### src/rtl/ad_pkg.sv
`default_nettype none
// +----------------------------------------------------------------------+
// | ad_pkg : shared types and register map for the multi-channel ADC     |
// | Rev 1.0                                                              |
// +----------------------------------------------------------------------+
package ad_pkg;

  typedef enum logic [2:0] {
    ST_IDLE  = 3'd0,
    ST_WAIT  = 3'd1,
    ST_SETUP = 3'd2,
    ST_SHIFT = 3'd3,
    ST_HOLD  = 3'd4,
    ST_DONE  = 3'd5
  } state_t;

  localparam logic [7:0] REG_CTRL      = 8'h00;
  localparam logic [7:0] REG_CH_EN     = 8'h01;
  localparam logic [7:0] REG_PER_L     = 8'h02;
  localparam logic [7:0] REG_PER_H     = 8'h03;
  localparam logic [7:0] REG_STAT      = 8'h04;
  localparam logic [7:0] REG_DATA_BASE = 8'h10;

  localparam int ADDR_DEV_MSB = 21;
  localparam int ADDR_DEV_LSB = 16;
  localparam int ADDR_REG_MSB = 7;
  localparam int ADDR_REG_LSB = 0;

  localparam int CTRL_RUN     = 0;
  localparam int CTRL_SHOT    = 1;
  localparam int CTRL_CLR_OVR = 2;

  function automatic logic [5:0] dev_field(input logic [21:0] addr);
    return addr[ADDR_DEV_MSB:ADDR_DEV_LSB];
  endfunction

  function automatic logic [7:0] reg_field(input logic [21:0] addr);
    return addr[ADDR_REG_MSB:ADDR_REG_LSB];
  endfunction

endpackage
`default_nettype wire

### src/rtl/ad_sclk_gen.sv
`default_nettype none
// +----------------------------------------------------------------------+
// | ad_sclk_gen : DIV-cycle half-period timer and idle-high serial clock |
// | Rev 1.0                                                              |
// +----------------------------------------------------------------------+
module ad_sclk_gen #(
  parameter int DIV = 4
) (
  input  logic clk_sys,
  input  logic rst,
  input  logic run,
  input  logic toggle,
  output logic sclk,
  output logic half,
  output logic rise
);

  localparam int CW = $clog2(DIV);

  logic [CW-1:0] cnt;

  assign half = run && (cnt == CW'(DIV - 1));
  // rise marks the cycle whose closing edge drives sclk high
  assign rise = half && toggle && !sclk;

  always_ff @(posedge clk_sys or posedge rst) begin
    if (rst) begin
      cnt  <= '0;
      sclk <= 1'b1;
    end else if (!run) begin
      cnt  <= '0;
      sclk <= 1'b1;
    end else begin
      cnt <= half ? '0 : cnt + 1'b1;
      if (half && toggle)
        sclk <= ~sclk;
    end
  end

endmodule
`default_nettype wire

### src/rtl/ad_multi_capture.sv
`default_nettype none
// +----------------------------------------------------------------------+
// | ad_multi_capture : N-channel simultaneous serial ADC capture + fx bus |
// | Rev 1.0                                                              |
// +----------------------------------------------------------------------+
module ad_multi_capture
  import ad_pkg::*;
#(
  parameter int         N_CH       = 8,
  parameter int         AD_BITS    = 16,
  parameter int         FRAME_BITS = 16,
  parameter int         DIV        = 4,
  parameter logic [5:0] DEV_ID     = 6'h10
) (
  input  logic                    clk_sys,
  input  logic                    rst,
  input  logic                    pluse_us,
  output logic                    cs_n,
  output logic                    sclk,
  input  logic [N_CH-1:0]         sdata,
  output logic [N_CH*AD_BITS-1:0] ad_data,
  output logic [N_CH-1:0]         ad_vld,
  input  logic [21:0]             fx_waddr,
  input  logic                    fx_wr,
  input  logic [7:0]              fx_data,
  input  logic [21:0]             fx_raddr,
  input  logic                    fx_rd,
  output logic [7:0]              fx_q
);

  localparam int         BCW     = $clog2(FRAME_BITS + 1);
  localparam logic [7:0] CH_MASK = 8'((9'd1 << N_CH) - 9'd1);

  state_t          state, state_nxt;
  logic            run, ovr;
  logic [7:0]      ch_en;
  logic [15:0]     period, us_cnt;
  logic [BCW-1:0]  bit_cnt;
  logic            gen_run, half, rise, tick, busy;
  logic            wr_hit, rd_hit, shot, clr_ovr;
  logic [7:0]      wr_reg, rd_reg, rd_val;
  logic [15:0]     data16 [N_CH];
  logic [7:0]      shadow_byte [N_CH];
  logic            unused_addr;

  assign unused_addr = ^{fx_waddr[15:8], fx_raddr[15:8]};

  assign wr_hit  = fx_wr && (dev_field(fx_waddr) == DEV_ID);
  assign rd_hit  = dev_field(fx_raddr) == DEV_ID;
  assign wr_reg  = reg_field(fx_waddr);
  assign rd_reg  = reg_field(fx_raddr);
  assign shot    = wr_hit && (wr_reg == REG_CTRL) && fx_data[CTRL_SHOT];
  assign clr_ovr = wr_hit && (wr_reg == REG_CTRL) && fx_data[CTRL_CLR_OVR];

  assign gen_run = state inside {ST_SETUP, ST_SHIFT, ST_HOLD};
  assign busy    = !(state inside {ST_IDLE, ST_WAIT});
  assign tick    = run && pluse_us && (period != 16'd0) &&
                   (({1'b0, us_cnt} + 17'd1) >= {1'b0, period});

  ad_sclk_gen #(.DIV(DIV)) u_sclk (
    .clk_sys (clk_sys),
    .rst     (rst),
    .run     (gen_run),
    .toggle  (state == ST_SHIFT),
    .sclk    (sclk),
    .half    (half),
    .rise    (rise)
  );

  always_comb begin
    state_nxt = state;
    case (state)
      ST_IDLE:  if (shot) state_nxt = ST_SETUP;
                else if (run) state_nxt = ST_WAIT;
      ST_WAIT:  if (!run) state_nxt = ST_IDLE;
                else if (shot || period == 16'd0 || tick) state_nxt = ST_SETUP;
      ST_SETUP: if (half) state_nxt = ST_SHIFT;
      ST_SHIFT: if (rise && bit_cnt == BCW'(FRAME_BITS - 1)) state_nxt = ST_HOLD;
      ST_HOLD:  if (half) state_nxt = ST_DONE;
      ST_DONE:  if (!run) state_nxt = ST_IDLE;
                else if (period == 16'd0 || tick) state_nxt = ST_SETUP;
                else state_nxt = ST_WAIT;
      default:  state_nxt = ST_IDLE;
    endcase
  end

  always_ff @(posedge clk_sys or posedge rst) begin
    if (rst) begin
      state   <= ST_IDLE;
      cs_n    <= 1'b1;
      bit_cnt <= '0;
      us_cnt  <= '0;
      ovr     <= 1'b0;
      ad_vld  <= '0;
    end else begin
      state   <= state_nxt;
      cs_n    <= !(state_nxt inside {ST_SETUP, ST_SHIFT});
      bit_cnt <= (state != ST_SHIFT) ? '0 : (rise ? bit_cnt + 1'b1 : bit_cnt);
      // period window is re-armed at each frame start
      if (!run || state == ST_IDLE || (state_nxt == ST_SETUP && state != ST_SETUP))
        us_cnt <= '0;
      else if (pluse_us)
        us_cnt <= tick ? 16'd0 : us_cnt + 16'd1;
      ovr    <= (tick && gen_run) || (ovr && !clr_ovr);
      ad_vld <= (state == ST_DONE) ? ch_en[N_CH-1:0] : '0;
    end
  end

  always_ff @(posedge clk_sys or posedge rst) begin
    if (rst) begin
      run    <= 1'b0;
      ch_en  <= '0;
      period <= '0;
    end else if (wr_hit) begin
      case (wr_reg)
        REG_CTRL:  run          <= fx_data[CTRL_RUN];
        REG_CH_EN: ch_en        <= fx_data & CH_MASK;
        REG_PER_L: period[7:0]  <= fx_data;
        REG_PER_H: period[15:8] <= fx_data;
        default:   ;
      endcase
    end
  end

  always_comb begin
    rd_val = '0;
    if (rd_hit) begin
      case (rd_reg)
        REG_CTRL:  rd_val = {7'd0, run};
        REG_CH_EN: rd_val = ch_en;
        REG_PER_L: rd_val = period[7:0];
        REG_PER_H: rd_val = period[15:8];
        REG_STAT:  rd_val = {6'd0, ovr, busy};
        default: begin
          for (int k = 0; k < N_CH; k++) begin
            if (rd_reg == REG_DATA_BASE + 8'(2 * k))
              rd_val = data16[k][7:0];
            else if (rd_reg == REG_DATA_BASE + 8'(2 * k + 1))
              rd_val = shadow_byte[k];
          end
        end
      endcase
    end
  end

  always_ff @(posedge clk_sys or posedge rst) begin
    if (rst)
      fx_q <= '0;
    else if (fx_rd)
      fx_q <= rd_val;
  end

  for (genvar k = 0; k < N_CH; k++) begin : g_ch
    logic [AD_BITS-1:0] shreg, data_q;
    logic [7:0]         shadow;

    // leading bits of a longer frame fall off the top of shreg
    always_ff @(posedge clk_sys or posedge rst) begin
      if (rst) begin
        shreg  <= '0;
        data_q <= '0;
        shadow <= '0;
      end else begin
        if (rise)
          shreg <= {shreg[AD_BITS-2:0], sdata[k]};
        if (state == ST_DONE && ch_en[k])
          data_q <= shreg;
        if (fx_rd && rd_hit && rd_reg == REG_DATA_BASE + 8'(2 * k))
          shadow <= data16[k][15:8];
      end
    end

    assign data16[k]                     = 16'(data_q);
    assign shadow_byte[k]                = shadow;
    assign ad_data[k*AD_BITS +: AD_BITS] = data_q;
  end

endmodule
`default_nettype wire

### config.mk
export PLATFORM = asap7
export DESIGN_NAME = ad_multi_capture
export DESIGN_NICKNAME = d
export VERILOG_FILES = /design/src/rtl/ad_pkg.sv /design/src/rtl/ad_sclk_gen.sv /design/src/rtl/ad_multi_capture.sv
export SDC_FILE = /design/constraint.sdc
export NUM_CORES = 1
export LEC_CHECK = 0
export ABC_AREA = 1
export BUFFER_PORTS_ARGS = -buffer_cell BUFx4_ASAP7_75t_R
export CAP_MARGIN = 25
export CORE_MARGIN = 1
export CORE_UTILIZATION = 30
export CORNER = WC
export CTS_CLUSTER_DIAMETER = 8
export DETAILED_ROUTE_END_ITERATION = 12
export PLACE_DENSITY_LB_ADDON = 0.1
export SLEW_MARGIN = 20
export SYNTH_ARGS = -nofsm -noshare
export SYNTH_HDL_FRONTEND = slang
export SYNTH_SLANG_ARGS = --single-unit
### constraint.sdc
# times in ps, capacitances in fF
create_clock -name clk_sys -period 3610 [get_ports clk_sys]
set_clock_uncertainty 10 [all_clocks]
set_input_delay 361 -clock clk_sys [delete_from_list [all_inputs] [get_ports clk_sys]]
set_output_delay 361 -clock clk_sys [all_outputs]
set_load 2 [all_outputs]
==> impl_metrics.json <==
{
  "drive_gt1_share_pct": 15.1,
  "die_w_um": 32.6,
  "path_delay_family": "buffers and inverters",
  "firstDrtPassIters": 4,
  "yosys_warnings": 1,
  "rsz0062_at_grt": "no",
  "grt_pass1_vias": 17800,
  "r2r-end": "us_cnt[14]$_DFFE_PP0P_",
  "drc": 0,
  "gpl.final_weighted_congestion": 0.557,
  "final.setup.worst_slack_ps": 2664,
  "tightest_slew_ps": 237,
  "slowest_stage": "DFFASRHQNx1",
  "cts_setup_buffers": 0,
  "vdd.ir_drop.worst_uv": 262,
  "finalCritPeriodShare_pct": 26.2,
  "ys.flop_type": "DFFASRHQNx1",
  "cts_resized": 0,
  "wl_per_cell_um": 2.57,
  "netlist_top_cells_count": "INVx1, DFFASRHQNx1, AO21x1, NOR2x1, AND3x1",
  "ys_seq_area_share_pct": 52.6,
  "yosys.area.top_type": "DFFASRHQNx1",
  "die_h_um": 32.6,
  "synth.area.top_cells": "DFFASRHQNx1, AO21x1, NOR2x1",
  "grt_pass1_wl_mm": 10.9,
  "p_leak_nw": 3860,
  "clock_latency_ps": 139,
  "diodes": 0,
  "cp.required_ps": 3690,
  "portBuffers": 194,
  "dp_hpwl_mm": 5.38,
  "num-nets-final": 2651,
  "crit_buf_inv": 5,
  "cp.arrival_ps": 1026,
  "min_from": "fx_q[7]$_DFFE_PP0P_",
  "initial_core_util_pct": 30.1,
  "grt_usage_pct": 8.27,
  "cts_buffers": 39,
  "cts_tree": "built",
  "core_area_sq_um": 933,
  "use_m2_pct": 19.8,
  "grt_use_m4_pct": 2.38,
  "crit_type": "reg2reg",
  "ys_async_sr_fraction_pct": 100,
  "cts_hold_buf": 0,
  "synth.distinct_cells": 37,
  "powerDensity_nw_per_um2": 575,
  "finalWirelength_mm": 7.44,
  "holdPathStages": 1,
  "critPathMaxStageDelay_ps": 114,
  "viasPerCell": 6.82,
  "yosys.cell_count.top_type": "INVx1",
  "areaGrowthSynthToFinish_pct": 21.2,
  "crit_chain": "INVx1 > OR3x1 > OR3x1 > BUFx5 > INVx2 > AND3x1 > AND3x1 > AO21x1 > OA211x2 > INVx1 > AOI21x1 > OAI21x1 > BUFx2 > NOR2x1",
  "status": "complete, no violations",
  "cts_buffer_depth": 3,
  "clock_sinks": 390,
  "min_period_ps": 946,
  "top_usage_layer": "M2",
  "grtUsagem3_pct": 16.6,
  "design_area_sq_um": 341,
  "avgSynthCellArea_sq_um": 0.138,
  "fin_cells": 2899,
  "dp.cells": 2823,
  "tns_ps": 0,
  "die_area_sq_um": 1060,
  "clk_pin_slew_worst_paths_ps": 22,
  "syn_inst": 2031,
  "grt_max_degree": 86,
  "rrSetupSlack_ps": 2664,
  "synth.top_cell.area_share_pct": 52.6,
  "maxCapViolations": 0,
  "vias": 19800,
  "row_count": 113,
  "r2r_cells": 14,
  "finalPower_mw": 0.196,
  "ios": 211,
  "hold_path_class": "reg2reg",
  "drt_iter0_drc": 479,
  "postPlaceCellArea_sq_um": 321,
  "slew_headroom_pct": 26.1,
  "post-place-ws_ps": 2633,
  "fmax_mhz": 1060,
  "critPathLaunchType": "register",
  "clockRootBuffer": "BUFx8",
  "slew_violations": 0,
  "overflow": 0,
  "setup_viol": 0,
  "cp-end-kind": "register",
  "cts_max_level": 2,
  "syn-cell-area_sq_um": 281,
  "reg2reg_from": "state[2]$_DFF_PP0_",
  "synth-seq-cells": 390,
  "cp_max_fo": 62,
  "hold_viol_final": 0,
  "final_antenna_net_count": 0,
  "whs_endpoint": "fx_q[7]$_DFFE_PP0P_"
}
## final cells by class
type | instances | area (sq um)
well taps | 283 | 8.25
fillers | 4664 | 592
repair buffers | 220 | 23.6
multi-input cells | 1118 | 107
clock inverters | 27 | 5.22
tie cells | 390 | 17.1
inverters | 427 | 18.8
flip-flops and latches | 390 | 148
clock buffers | 44 | 12.6
## sequential cells by signal, summed over array words and instances, names as in the netlist, 8 cells and up
name	flops
period	16
fx_q	8
g_ch.data_q	128
ch_en	8
ad_vld	8
us_cnt	16
g_ch.shadow	64
g_ch.shreg	128
## report_power, final
group	internal [mW]	leakage (nW)	total, mW	switching [mW]
combinational	0.00502	2700	0.0177	0.00999
sequential	0.0651	826	0.0672	0.00128
clock	0.0624	332	0.111	0.0483
## metrics by stage
| step | utilization [%] | hold slack (ps) |
|---|---|---|
| 2_1_floorplan | - | 68.0 |
| 3_3_place_gp | 34.4 | 72.3 |
| 3_5_place_dp | 34.4 | 73.5 |
| 4_1_cts | 36.3 | 73.3 |
| 5_1_grt | 36.5 | 75.1 |
| 6_report | 36.5 | 72.6 |
## routing by layer
| layer | vias up | routed length [um] |
|---|---|---|
| M2 | 11500 | 3060 |
| M3 | 922 | 3610 |
| M1 | 7183 | - |
| M6 | 0 | 0 |
| M7 | - | 0 |
| M5 | 0 | 206 |
| M4 | 169 | 561 |
## logic make-up after synthesis
logic type	count (synthesis)	synth area share, %
and+or+nand+nor	591	19.1
other	1	0.0156
buffers and inverters	522	9.22
xor gates and xnor gates	13	0.742
DFF	390	52.6
AOI/OAI and AO/OA	513	18.2
adders and majority gates	1	0.0467
## worst max path at each step
stage,from,end,slack (ps),depth (start not counted)
floorplan,rst,cs_n$_DFF_PP1_,876,1
global placement,fx_waddr[5],us_cnt[14]$_DFFE_PP0P_,2636,13
detailed placement,fx_waddr[5],us_cnt[11]$_DFFE_PP0P_,2633,13
CTS,state[2]$_DFF_PP0_,us_cnt[11]$_DFFE_PP0P_,2660,14
global route,state[2]$_DFF_PP0_,us_cnt[14]$_DFFE_PP0P_,2620,14
finish,state[2]$_DFF_PP0_,us_cnt[14]$_DFFE_PP0P_,2664,14
## cells in the final DEF, fill, tap and decap left out, drive strengths merged
cell type	count
INV	444
DFFASRHQN	390
TIEHI	390
AO21	353
NOR2	278
BUF	264
AND3	161
AND2	59
NAND2	52
AOI21	40
OAI21	33
AOI22	21
AO32	20
AO221	18
XOR2	13
CKINVDC	10
AO22	8
OR3	7
AND4	7
OR4	6
OAI22	6
OA21	6
NOR3	6
AND5	5
OR5	4
OR2	3
AOI221	3
OA211	3
NAND3	3
AOI211	2
MAJ	1
(Power assumes the default switching activity.)
